$ cat src/rtl/rr_arb.sv
// rr_arb: round-robin arbiter with a registered grant held across multi-beat transfers,
// drop detection and a forced release after MAX_BEATS accepted beats.
module rr_arb #(
    parameter int WIDTH     = 16,
    parameter int MAX_BEATS = 64,
    parameter int IW        = $clog2(WIDTH)
) (
    input  logic             clk,
    input  logic             rst_n,
    input  logic [WIDTH-1:0] req,
    input  logic [WIDTH-1:0] last,
    input  logic             out_rdy,
    output logic [WIDTH-1:0] gnt,
    output logic [IW-1:0]    gnt_idx,
    output logic             gnt_vld,
    output logic             drop_err,
    output logic             tmo
);
    localparam int BW = $clog2(MAX_BEATS + 1);

    typedef enum logic {IDLE, BUSY} st_e;

    st_e              st_q;
    logic [IW-1:0]    ptr_q, idx_q;
    logic [WIDTH-1:0] gnt_q;
    logic [BW-1:0]    beats_q;
    logic             drop_q, tmo_q;

    // {found, index}: first set bit at or above p, else lowest set bit overall
    function automatic logic [IW:0] sel(input logic [WIDTH-1:0] r, input logic [IW-1:0] p);
        logic          hi_f, lo_f;
        logic [IW-1:0] hi_i, lo_i;
        hi_f = 1'b0;
        lo_f = 1'b0;
        hi_i = '0;
        lo_i = '0;
        for (int i = WIDTH - 1; i >= 0; i--) begin
            if (r[i]) begin
                lo_f = 1'b1;
                lo_i = IW'(i);
                if (i >= int'(p)) begin
                    hi_f = 1'b1;
                    hi_i = IW'(i);
                end
            end
        end
        return {hi_f | lo_f, hi_f ? hi_i : lo_i};
    endfunction

    logic          busy, drop_d, done_d, tmo_d, rel_d, win_d;
    logic [IW-1:0] nxt_d, win_idx_d;

    always_comb begin
        busy   = st_q == BUSY;
        nxt_d  = idx_q == IW'(WIDTH - 1) ? '0 : idx_q + IW'(1);
        drop_d = busy & ~req[idx_q];
        done_d = busy & req[idx_q] & out_rdy & last[idx_q];
        tmo_d  = busy & req[idx_q] & out_rdy & ~last[idx_q] & (beats_q == BW'(MAX_BEATS - 1));
        rel_d  = drop_d | done_d | tmo_d;
        // the releasing requester is masked out so it cannot win its own release cycle
        {win_d, win_idx_d} = rel_d ? sel(req & ~gnt_q, nxt_d) : sel(req, ptr_q);
    end

    always_ff @(posedge clk) begin
        if (!rst_n) begin
            st_q    <= IDLE;
            ptr_q   <= '0;
            idx_q   <= '0;
            gnt_q   <= '0;
            beats_q <= '0;
            drop_q  <= 1'b0;
            tmo_q   <= 1'b0;
        end else begin
            drop_q <= drop_d;
            tmo_q  <= tmo_d;
            if (st_q == IDLE) begin
                if (win_d) begin
                    st_q    <= BUSY;
                    idx_q   <= win_idx_d;
                    gnt_q   <= WIDTH'(1) << win_idx_d;
                    beats_q <= '0;
                end
            end else if (rel_d) begin
                ptr_q   <= nxt_d;
                beats_q <= '0;
                if (win_d) begin
                    idx_q <= win_idx_d;
                    gnt_q <= WIDTH'(1) << win_idx_d;
                end else begin
                    st_q  <= IDLE;
                    gnt_q <= '0;
                end
            end else if (out_rdy) begin
                beats_q <= beats_q + BW'(1);
            end
        end
    end

    assign gnt      = gnt_q;
    assign gnt_idx  = idx_q;
    assign gnt_vld  = st_q == BUSY;
    assign drop_err = drop_q;
    assign tmo      = tmo_q;
endmodule
$ cat config.mk
export PLATFORM = ihp-sg13g2
export DESIGN_NAME = rr_arb
export DESIGN_NICKNAME = d
export VERILOG_FILES = /design/src/rtl/rr_arb.sv
export SDC_FILE = /design/constraint.sdc
export NUM_CORES = 1
export LEC_CHECK = 0
export ABC_CLOCK_PERIOD_IN_PS = 4700
export BUFFER_PORTS_ARGS = -buffer_cell sg13g2_buf_2
export CAP_MARGIN = 40
export CORE_UTILIZATION = 60
export DETAILED_ROUTE_END_ITERATION = 6
export PLACE_DENSITY = 0.84
export REMOVE_ABC_BUFFERS = 1
export SKIP_CTS_REPAIR_TIMING = 1
export SLEW_MARGIN = 20
export SYNTH_ARGS = -nofsm -noshare
export SYNTH_HDL_FRONTEND = slang
export SYNTH_SLANG_ARGS = --single-unit
export TNS_END_PERCENT = 20
$ cat constraint.sdc
create_clock -name clk -period 4.7 [get_ports clk]
set_input_delay 0.94 -clock clk [delete_from_list [all_inputs] [get_ports clk]]
set_output_delay 0.94 -clock clk [all_outputs]
set_load 0.02 [all_outputs]
# Word-level counts from Yosys, hierarchy flattened
# Cells that the tools add are included.
[word_totals]
regBits = 34
input_bits = 35
output_inout_bits = 23
word_cells = 269
[classes]
add_sub_neg = 2
order_cmp = 31
n_eq_ne = 4
n_shift = 1
mux = 206
n_bitwise = 14
n_reduce_logical = 4
[ops]
columns = ["op", "count"]
rows = [
  ["$mux W4", 98],
  ["$mux W1", 97],
  ["$mux W16", 4],
  ["$ge A4 B4 Y1 const A", 14],
  ["$ge A3 B4 Y1 const A", 8],
  ["$mux W7", 4],
  ["$and A16 B16 Y16", 1],
  ["$ge A1 B4 Y1 const A", 4],
  ["$ge A2 B4 Y1 const A", 4],
  ["$not A16 Y16", 1],
  ["$shl A1 B4 Y16 const A", 1],
  ["$bmux W1 S4", 2],
  ["$add A7 B1 Y7 const B", 1],
  ["$eq A7 B6 Y1 const B", 1],
  ["$and A1 B1 Y1", 6],
  ["$reduce_and A2 Y1", 3],
  ["$lt A4 B5 Y1 const B", 1],
  ["$mux W5", 1],
  ["$add A4 B1 Y4 const B", 1],
  ["$eq A4 B4 Y1 const B", 1],
  ["$or A1 B1 Y1", 4],
  ["$ne A3 B2 Y1 const B", 1],
  ["$ne A2 B1 Y1 const B", 1],
  ["$not A1 Y1", 2],
  ["$reduce_bool A2 Y1", 1],
]

# Longest topological paths before layout
# Gate-level depths: netlist of the first run.
[depth]
word_depth = 39
depth_mapped = 13
depth_no_buf = 9

# Worst setup path after synthesis of the first run
# Ideal clock, no wire load.
[synth_path]
kind = "input -> register"
startpoint = "in req[5]"
endpoint = "reg gnt_q[10] (netlist: gnt[10])"
setup_ns = 0.134
t_arrival_ns = 2.226
required_ns = 4.566
path_slack_ns = 2.340
cell_stages = 11
n_path_buf = 3
cell_sequence = "buf_1 > mux4_1 > mux2_1 > mux2_1 > a21oi_2 > buf_8 > and2_1 > a22oi_1 > or2_1 > buf_2 > o21ai_1"
[synth_via]
elab_chain_len = 18
elab_cells_between_ends = 93
cone_classes = "eq/ne: 1; shift: 1; mux: 77; bitwise: 12; reduce/logical: 2"
[synth_lines]
columns = ["element", "line_no", "source"]
rows = [
  ["start: declaration", "10", "input logic [WIDTH-1:0] req,"],
  ["$and A16 B16 Y16", "61", "{win_d, win_idx_d} = rel_d ? sel(req & ~gnt_q, nxt_d) : sel(req, ptr_q);"],
  ["$mux W4 or $mux W1 (tied branches)", "38", "if (r[i]) begin"],
  ["$mux W4 or $mux W1 (tied branches)", "41", "if (i >= int'(p)) begin"],
  ["$mux W4 or $mux W1 (tied branches)", "38", ""],
  ["$mux W4 or $mux W1 (tied branches)", "41", ""],
  ["$mux W4 or $mux W1 (tied branches)", "38", ""],
  ["$mux W4 or $mux W1 (tied branches)", "41", ""],
  ["$mux W4 or $mux W1 (tied branches)", "38", ""],
  ["(+2 left out)", "--", ""],
  ["$mux W4 or $mux W1 (tied branches)", "41", ""],
  ["$mux W4 or $mux W1 (tied branches)", "38", ""],
  ["$mux W4", "47", "return {hi_f | lo_f, hi_f ? hi_i : lo_i};"],
  ["$mux W5", "61", ""],
  ["$shl A1 B4 Y16", "80, 88", ""],
  ["$mux W16", "86", "if (win_d) begin"],
  ["$mux W16", "83", "end else if (rel_d) begin"],
  ["$mux W16", "76", "if (st_q == IDLE) begin"],
  ["end signal: assignment", "80", "gnt_q <= WIDTH'(1) << win_idx_d;"],
  ["end signal: assignment", "88", "gnt_q <= WIDTH'(1) << win_idx_d;"],
  ["end: declaration", "25", "logic [WIDTH-1:0] gnt_q;"],
]
# Parallel ways exist; a longest one is shown, timed or not. The select of a mux whose other input is x is not followed.
# A chain may end at the register's enable or synchronous reset.

# Worst setup path after layout of the first run
[layout_path]
startpoint = "in last[5]"
endpoint = "reg gnt_q[11] (netlist: gnt[11])"
[layout_via]
elab_chain_len = 11
elab_cells_between_ends = 17
cone_classes = "eq/ne: 1; shift: 1; mux: 7; bitwise: 6; reduce/logical: 2"
[layout_lines]
columns = ["element", "line_no", "source"]
rows = [
  ["start: declaration", "11", "input logic [WIDTH-1:0] last,"],
  ["$bmux W1 S4 *", "57, 58", ""],
  ["$mux W1 (implied by the code) *", "57, 58", ""],
  ["$not A1 Y1", "58", "tmo_d = busy & req[idx_q] & out_rdy & ~last[idx_q] & (beats_q == BW'(MAX_BEATS - 1));"],
  ["$and A1 B1 Y1 (2 in series)", "58", ""],
  ["$or A1 B1 Y1 *", "59", "rel_d = drop_d | done_d | tmo_d;"],
  ["$mux W5", "61", ""],
  ["$shl A1 B4 Y16", "80, 88", ""],
  ["$mux W16", "86", ""],
  ["$mux W16", "83", ""],
  ["$mux W16", "76", ""],
]
# Mark *: on every way between the ends. The rest lies on a longest branch, timed or not. The select of a mux whose other input is x is not followed.

==> metrics.txt, run 1 <==
Remaining Overflow, GRT=0; maximum level of the CTS H-tree=3; quantity of I/O buffers inserted on ports=57; maximum clock insertion buffer count=2; global-route usage over all layers=10.1%; final worst clock skew=0.00839 ns; number of I/O pins=58; number of buffers created by CTS=9; insertion delay to the later sink of the worst-skew pair=0.22 ns; Critical Path Fanout Max=8; endpoint of the worst-slack reg-to-reg timing path=gnt[3]; Setup crit start kind=input port; final cell utilization of the core=68.7%; vias per inst=6.56; number of antenna-violating nets in the routed design=0; startpoint of the worst setup timing path=last[5]; Final setup violation count=0; hpwl dp=11400 microns; Avg Inst Size Synth=13.1 sq um; post-synthesis to final-layout area growth=11.0%; number of global-route vias before repair=3422; startpoint of the lowest-slack register-to-register path=gnt_idx[2]; worst slew slack as a fraction of its limit=88.2%; clock root cell=sg13g2_buf_4; antenna violations before repair=0; DR WL Metal4=about 970 microns; pre-CTS setup slack=1.92 ns; worst setup margin=between 2 and 2.5 ns; unrepaired setup endpoints after global routing=no; Clock Pin Slew Worst Setup and Hold Paths=0.04 ns; Worst Max-Slew Pin Slew=about 0.30 ns; Final TNS setup=0 ns; detailed-routing iteration count for the pre-antenna-repair pass=7; CTS tree=done; starting DRC count in detailed routing=426; most frequent standard cell in the layout excluding fill and tap cells=sg13g2_o21ai_1; leakage power summed over all cells=222 nW; period utilisation layout=55.3%; total number of tap cells=0; endpoint of the worst setup timing path=gnt[11]; critical path data required time=between 4 and 5 ns; leading cell types in the layout, fill and taps excluded=58 x sg13g2_o21ai_1, 57 x sg13g2_buf_2, 40 x sg13g2_nand2_1; power per unit of standard cell area=178 nW/um^2; Yosys reg bits=34; kind of critical path=in -> reg; die height=136 microns; gate count of the mapped netlist=465; Metal2 WL=just over 7000 microns; layout cell share with drive strength beyond 1=~13%; cells on worst reg2reg path=12; Worst setup EP type=flop; sequential element share of the synthesized area=between 20 and 30%; diodes inserted=0; routability congestion estimate=0.505; vias=approximately 3700; number of max-fanout violations in the final report=0; final hold vios=0; maximum clock frequency=385 MHz; number of clock sinks seen by CTS=34; outcome=finished, final reports clean; maximum capacitance violations=0; amount of wire on Metal3 after detailed routing=between 5000 and 6000 microns; initial cell density of the core=61.9%; die extent in x=136 microns; Detailed Route WL=13800 microns; warnings from Yosys=1; Tightest Hold Check Type=reg -> reg; maximum vdd drop=3.23 mV; Rows=26; Cell variety after synth=39; WP data arrival=2.67 ns; Std-Cell Core Area=approximately 9900 sq um; Synth Cell Area=between 6000 and 7000 sq um; R2R Setup Slk=2.20 ns; highest routed layer=Metal5; detail-routed net length per standard cell=between 20 and 25 microns; final critical path time including I/O delays and setup=between 2 and 3 ns; Overall Power=around 1.2 mW; count of unresolved DRC violations after routing=0; maximum number of pins on one net before global-route repair=9; first-pass GRT wire length=roughly 21000 microns; net count reported at finish=591; die footprint=18400 sq um; final-report max-slew violation count=0
registers in the layout, indices dropped and copies added, names as in the netlist:
signal and count:
drop_err 1, gnt 16, gnt_vld 1, gnt_idx 4, ptr_q 4, tmo 1, beats_q 7
synth_stat cells (all sizes together):
cell | instances | area (sq um)
nor3 | 15 | 143
nand3b | 5 | 63.5
nor2b | 29 | 267
inv | 18 | 98.0
and4 | 4 | 58.1
or2 | 13 | 118
nor4 | 10 | 131
a221oi | 9 | 131
tiehi | 1 | 7.26
mux4 | 9 | 343
a21o | 18 | 229
nand3 | 8 | 72.6
xor2 | 1 | 14.5
and3 | 5 | 63.5
nor2 | 38 | 279
o21ai | 58 | 526
nand2 | 41 | 301
nand2b | 31 | 292
nand4 | 9 | 98.0
xnor2 | 2 | 29.0
mux2 | 6 | 109
a21oi | 35 | 323
and2 | 15 | 136
or3 | 1 | 12.7
buf | 37 | 443
a22oi | 12 | 130
or4 | 1 | 14.5
dfrbpq | 34 | 1670
cells by family after synthesis:
kind of cell | Yosys count | share of synthesized area, %
buf+inv | 55 | 8.87
flops | 34 | 27.3
other cells | 1 | 0.119
simple gates | 225 | 33.6
mux | 15 | 7.41
compound gates | 132 | 22.0
xor+xnor | 3 | 0.714
per-layer routing:
| layer | vias up | GRT usage [%] |
|---|---|---|
| Metal5 | - | 0.0994 |
| Metal4 | 6 | 0.358 |
| Metal3 | 207 | 15.1 |
| Metal2 | 1644 | 26.3 |
| Metal1 | 1816 | - |
final cells by class:
cell class	instances	area, sq um
clock inverter	6	32.7
sequential	34	1670
tie	34	247
inverter	18	98.0
multi-input combinational	375	3880
fill	520	3090
timing repair buffer	84	713
clock buffer	9	131
metrics by stage:
step                area (sq um)  instances  hold WS, ns
CTS                         6770        560        0.293
detailed placement          6610        545        0.281
finish                      6770        560        0.291
global route                6770        560        0.316
global placement            6610        545        0.271
floorplan                   5890        461        0.255
worst max-delay path: stages:
cell and delay, ns:
sg13g2_buf_2 0.06, sg13g2_mux4_1 0.18, sg13g2_mux4_1 0.21, sg13g2_o21ai_1 0.16, sg13g2_a21oi_2 0.17, sg13g2_nor3_2 0.17, sg13g2_nand2b_1 0.14, sg13g2_and2_1 0.17
sg13g2_buf_1 0.15, sg13g2_buf_1 0.18, sg13g2_nand2_1 0.09, sg13g2_o21ai_1 0.05
worst min-delay path by stage:
stage | start | end | cells after the start
global placement | beats_q[6] | beats_q[6] | 2
CTS | beats_q[6] | beats_q[6] | 2
floorplan | beats_q[6] | beats_q[6] | 2
finish | beats_q[6] | beats_q[6] | 2
global route | beats_q[6] | beats_q[6] | 2
detailed placement | beats_q[6] | beats_q[6] | 2
report_power, final:
group	switching (mW)	total (mW)	internal, mW
clock network	0.0742	0.148	0.0740
registers	0.0334	0.484	0.450
logic	0.323	0.573	0.250
total	0.431	1.21	0.774
No activity file was read; power rests on OpenSTA's default activity.
==> run 2: changes to the inputs <==
--- a/config.mk
+++ b/config.mk
@@ -5,12 +5,12 @@
 export SDC_FILE = /design/constraint.sdc
 export NUM_CORES = 1
 export LEC_CHECK = 0
-export ABC_CLOCK_PERIOD_IN_PS = 4700
+export ABC_CLOCK_PERIOD_IN_PS = 2100
 export BUFFER_PORTS_ARGS = -buffer_cell sg13g2_buf_2
 export CAP_MARGIN = 40
-export CORE_UTILIZATION = 60
+export CORE_UTILIZATION = 54
 export DETAILED_ROUTE_END_ITERATION = 6
-export PLACE_DENSITY = 0.84
+export PLACE_DENSITY = 0.79
 export REMOVE_ABC_BUFFERS = 1
 export SKIP_CTS_REPAIR_TIMING = 1
 export SLEW_MARGIN = 20
==> constraint.sdc (replaced) <==
create_clock -name clk -period 2.1 [get_ports clk]
set_input_delay 0.42 -clock clk [delete_from_list [all_inputs] [get_ports clk]]
set_output_delay 0.42 -clock clk [all_outputs]
set_load 0.02 [all_outputs]
==> run 2 against run 1 <==
Highest routed layer unchanged. Cell area is 4.2% higher. Largest power group unchanged. Critical endpoint is now gnt[10]. Critical path type is now reg -> reg. Setup slack worse by 1.9 ns. Global-route usage is 0.21 points lower. Clock skew is 0.0013 ns lower.
==> metrics.txt, run 2 (synthesis gave the netlist of run 1 again) <==
insertion delay to the later sink of the worst-skew pair=0.23 ns (about the same); power per unit of standard cell area=402 nW/um^2 (+130%); Std-Cell Core Area=10800 sq um (+9.3%); die extent in x=141 microns (+4.0%); kind of critical path=reg -> reg; maximum clock frequency=a little over 500 MHz; initial cell density of the core=56.6% (-5.3 points); global routing Metal3 resource utilization=14.4% (-0.72 points); R2R Setup Slk=0.15 ns (-2.05 ns); CTS tree=done; Detailed Route WL=14400 microns (+4.6%); leakage power summed over all cells=262 nW (+18%); diodes inserted=0 (unchanged); Clock Pin Slew Worst Setup and Hold Paths=0.04 ns (about the same); Rows=27 (+3.8%); worst slew slack as a fraction of its limit=88.2% (about the same); die height=141 microns (+4.0%); Setup crit start kind=flop; maximum vdd drop=6.50 mV (+100%); antenna violations before repair=0 (unchanged); Final TNS setup=0 ns (unchanged); number of I/O pins=58 (unchanged); Worst setup EP type=flop; total number of tap cells=0 (unchanged); Metal2 Use GR=26.7% (+0.37 points); unrepaired setup endpoints after global routing=no; final critical path time including I/O delays and setup=just under 2 ns; number of clock sinks seen by CTS=34 (unchanged); detail-routed net length per standard cell=24.4 microns (-0.85%); number of global-route vias before repair=3585 (+4.8%); period utilisation layout=92.7%; Worst Max-Slew Pin Slew=0.295 ns (-0.00188 ns); vias=3790 (+3.2%); maximum level of the CTS H-tree=3 (unchanged); Tightest Hold Check Type=reg -> reg; quantity of I/O buffers inserted on ports=57 (unchanged); final worst clock skew=0.00708 ns (-0.00131 ns); detailed-routing iteration count for the pre-antenna-repair pass=4 (-3); global-route usage over all layers=9.93% (-0.21 points); first-pass GRT wire length=22700 microns (+6.6%); net count reported at finish=622 (+5.2%); number of antenna-violating nets in the routed design=0 (unchanged); Critical Path Fanout Max=6 (-2); hpwl dp=11900 microns (+4.8%); worst hold path stage count=2 (unchanged); number of max-fanout violations in the final report=0 (unchanged); maximum number of pins on one net before global-route repair=9 (unchanged); cells on worst reg2reg path=11 (-1); maximum clock insertion buffer count=2 (unchanged); Remaining Overflow, GRT=0 (unchanged); Final setup violation count=0 (unchanged); maximum capacitance violations=0 (unchanged); starting DRC count in detailed routing=366 (-14%); outcome=finished, final reports clean; most used routing layer=Metal2; Overall Power=2.83 mW (+140%); layout cell share with drive strength beyond 1=14.9% (+1.5 points); most frequent standard cell in the layout excluding fill and tap cells=sg13g2_buf_2; routability congestion estimate=0.560 (+11%); hold_ws=0.299 ns (+0.00865 ns); number of flip-flops under the largest register name=16 (unchanged); final hold vios=0 (unchanged); Metal4 Track Usage GR=0.0933% (-0.26 points); die footprint=20000 sq um (+8.2%); critical path data required time=2.21 ns (-2.56 ns); final-report max-slew violation count=0 (unchanged); leading cell types in the layout, fill and taps excluded=62 x sg13g2_buf_2, 58 x sg13g2_o21ai_1, 49 x sg13g2_buf_1; number of buffers created by CTS=9 (unchanged); post-synthesis to final-layout area growth=15.7%; clock root cell=sg13g2_buf_4; WP data arrival=2.05 ns (-0.62 ns); count of unresolved DRC violations after routing=0 (unchanged); vias per inst=6.41 (-2.2%)
-- run 2: cell types whose count changed in the layout (fill, tap and decap cells not counted), sizes merged --
cell,delta
buf,+31
-- run 2: per-stage QoR --
stage | utilization (%) | worst slack [ns] | cells | instance area, sq um
after floorplan | - | -0.0502 | 461 | 5890
after global placement | 63.1 | 0.0242 | 568 | 6800
after detailed placement | 63.1 | 0.000638 | 568 | 6800
after CTS | 64.6 | 0.0273 | 583 | 6970
after global routing | 65.5 | 0.00727 | 591 | 7050
final | 65.5 | 0.153 | 591 | 7050
-- run 2: worst max-delay path, stage by stage, from the launching register on --
cell,delay [ns]
sg13g2_dfrbpq_1,0.19
sg13g2_buf_2,0.14
sg13g2_mux4_1,0.25
sg13g2_mux4_1,0.21
sg13g2_o21ai_1,0.16
sg13g2_a21oi_2,0.15
sg13g2_buf_1,0.09
sg13g2_a221oi_1,0.10
sg13g2_a21o_1,0.12
sg13g2_a21o_1,0.16
sg13g2_or2_1,0.18
sg13g2_o21ai_1,0.09
-- run 2: report_power, final --
part / switching, mW / total [mW] / internal (mW)
sequential: 0.0875 / 1.10 / 1.01
combinational: 0.759 / 1.40 / 0.638
clock: 0.171 / 0.337 / 0.166
-- run 2: worst paths after layout --
path / start / to
setup / recovery: gnt_idx[1] / gnt[10]
hold / removal: beats_q[6] / beats_q[6]
hold reg to reg: beats_q[6] / beats_q[6]
setup reg to reg: gnt_idx[1] / gnt[10]
-- run 2: area by class of cell --
| type | count | area, sq um |
|---|---|---|
| multi-input combinational | 375 | 3890 |
| fill | 589 | 3720 |
| sequential | 34 | 1670 |
| timing repair buffer | 115 | 985 |
| tie | 34 | 247 |
| clock buffer | 9 | 131 |
| inverter | 18 | 98.0 |
| clock inverter | 6 | 32.7 |
-- run 2: layer usage --
metal   share of wire (%)  wire length, microns
Metal2                 53                  7640
Metal3                 40                  5730
Metal4                6.9                  1000
Metal5               0.48                    69
==> run 3: changes to the inputs <==
--- a/config.mk
+++ b/config.mk
@@ -11,7 +11,6 @@
 export CORE_UTILIZATION = 54
 export DETAILED_ROUTE_END_ITERATION = 6
 export PLACE_DENSITY = 0.79
-export REMOVE_ABC_BUFFERS = 1
 export SKIP_CTS_REPAIR_TIMING = 1
 export SLEW_MARGIN = 20
 export SYNTH_ARGS = -nofsm -noshare
==> run 3 against run 2 <==
Hold slack worse by 0.013 ns. Total power increased by 0.87%. Sequential power barely moved. Clock power down 2%. Critical endpoint is now gnt_idx[0]. Highest routed layer unchanged.
==> metrics.txt, run 3 (synthesis gave the netlist of run 1 again) <==
critical path data required time=2.21 ns (about the same); maximum capacitance violations=0 (unchanged); Remaining Overflow, GRT=0 (unchanged); insertion delay to the later sink of the worst-skew pair=0.23 ns (about the same); most frequent standard cell in the layout excluding fill and tap cells=sg13g2_buf_2; diodes inserted=0 (unchanged); final-report max-slew violation count=0 (unchanged); amount of wire on Metal3 after detailed routing=5930 microns (+3.5%); vias=3791 (+0.026%); Clock Pin Slew Worst Setup and Hold Paths=0.04 ns (about the same); number of antenna-violating nets in the routed design=0 (unchanged); DR WL Metal4=1060 microns (+5.7%); starting DRC count in detailed routing=293 (-20%); Setup crit start kind=flop; maximum clock insertion buffer count=2 (unchanged); antenna violations before repair=0 (unchanged); vias per inst=6.38 (-0.48%); final hold vios=0 (unchanged); placed cell area=6880 sq um (+1.1%); initial cell density of the core=56.6% (unchanged); number of max-fanout violations in the final report=0 (unchanged); period utilisation layout=93.1% (+0.35 points); Std-Cell Core Area=10800 sq um (unchanged); Slowest cell on crit path=sg13g2_mux4_1; global-route usage over all layers=10.1% (+0.18 points); layout cell share with drive strength beyond 1=15.7% (+0.77 points); Critical Path Fanout Max=6 (unchanged); count of unresolved DRC violations after routing=0 (unchanged); clock root cell=sg13g2_buf_4; unrepaired setup endpoints after global routing=no; detail-routed net length per standard cell=24.6 microns (+0.54%); Metal2 WL=7550 microns (-1.1%); cell area after layout=7100 sq um (+0.67%); CTS tree=done; first-pass GRT wire length=23100 microns (+2.1%); die footprint=20000 sq um (unchanged); quantity of I/O buffers inserted on ports=57 (unchanged); Final TNS setup=0 ns (unchanged); final critical path time including I/O delays and setup=1.95 ns (+0.00743 ns); kind of critical path=reg -> reg; hpwl dp=12200 microns (+2.1%); Tightest Hold Check Type=reg -> reg; maximum vdd drop=4.63 mV (-29%); number of clock sinks seen by CTS=34 (unchanged); maximum clock frequency=512 MHz (-0.38%); Detailed Route WL=14600 microns (+1.1%); net count reported at finish=625 (+0.48%); final worst clock skew=0.00716 ns (+0.0000807 ns); power per unit of standard cell area=402 nW/um^2 (+0.20%); total number of tap cells=0 (unchanged); routability congestion estimate=0.530 (-5.3%); Worst Max-Slew Pin Slew=0.268 ns (-0.0271 ns); Final setup violation count=0 (unchanged); worst slew slack as a fraction of its limit=89.3% (+1.1 points); die extent in x=141 microns (unchanged); leakage power summed over all cells=260 nW (-0.89%); number of I/O pins=58 (unchanged); detailed-routing iteration count for the pre-antenna-repair pass=5 (+1); number of flip-flops under the largest register name=16 (unchanged); maximum number of pins on one net before global-route repair=9 (unchanged); number of buffers created by CTS=9 (unchanged); Rows=27 (unchanged); WP data arrival=2.06 ns (about the same); maximum level of the CTS H-tree=3 (unchanged); die height=141 microns (unchanged); Cell Chain, Critical Path=buf_4, mux4_1, mux4_1, o21ai_1, a21oi_2, buf_4, buf_1, nand3_1, nor2b_2, mux2_1, and2_1; outcome=finished, final reports clean; Worst setup EP type=flop; post-synthesis to final-layout area growth=16.5%; largest incremental delay on the critical path=0.24 ns (about the same); leading cell types in the layout, fill and taps excluded=63 x sg13g2_buf_2, 58 x sg13g2_o21ai_1, 50 x sg13g2_buf_1; number of global-route vias before repair=3597 (+0.33%)
==> run 3: report_power, final <==
part / total, mW / switching [mW] / internal, mW
Clock: 0.331 / 0.166 / 0.166
Combinational: 1.41 / 0.750 / 0.661
Sequential: 1.11 / 0.103 / 1.01
Total: 2.86 / 1.02 / 1.84
==> run 3: path summary, 6_finish.rpt <==
| path | start | end | slack, ns | depth (start not counted) |
|---|---|---|---|---|
| worst max-delay path | gnt_idx[1] | gnt_idx[0] | 0.15 | 11 |
| worst min-delay path | beats_q[6] | beats_q[6] | 0.29 | 2 |
| worst max register to register | gnt_idx[1] | gnt_idx[0] | 0.15 | 11 |
| worst min register to register | beats_q[6] | beats_q[6] | 0.29 | 2 |
==> run 3: cell type report <==
class	count	area (sq um)
clock buffers	9	131
flip-flops and latches	34	1670
inverters	18	98.0
tie cells	34	247
repair buffers	118	1030
clock inverters	6	32.7
multi-input cells	375	3900
fillers	600	3680
==> run 3: critical path: cells and delay by family, from the launching register on <==
| family | cells | cell delay (ns) |
|---|---|---|
| buf+inv | 3 | 0.33 |
| mux | 3 | 0.64 |
| flops | 1 | 0.23 |
| compound gates | 2 | 0.32 |
| simple gates | 3 | 0.33 |
==> run 3: metal layers <==
layer | up-vias | share of wire [%] | track usage, %
Metal4 | 4 | 7.3 | 0.0933
Metal2 | 1704 | 52 | 26.9
Metal3 | 186 | 41 | 14.8
Metal5 | - | 0.35 | 0
Metal1 | 1897 | - | -
==> run 3: stage by stage <==
stage / hold slack, ns / power, mW / utilization [%] / std cells / setup WS (ns)
finish: 0.286 / 2.86 / 65.9 / 594 / 0.145
CTS: 0.284 / 2.80 / 65.3 / 591 / 0.00950
floorplan: 0.255 / 2.18 / - / 498 / 0.260
global route: 0.300 / 3.02 / 65.9 / 594 / 0.00503
global placement: 0.269 / 2.44 / 63.8 / 576 / 0.0473
detailed placement: 0.271 / 2.47 / 63.8 / 576 / 0.0319
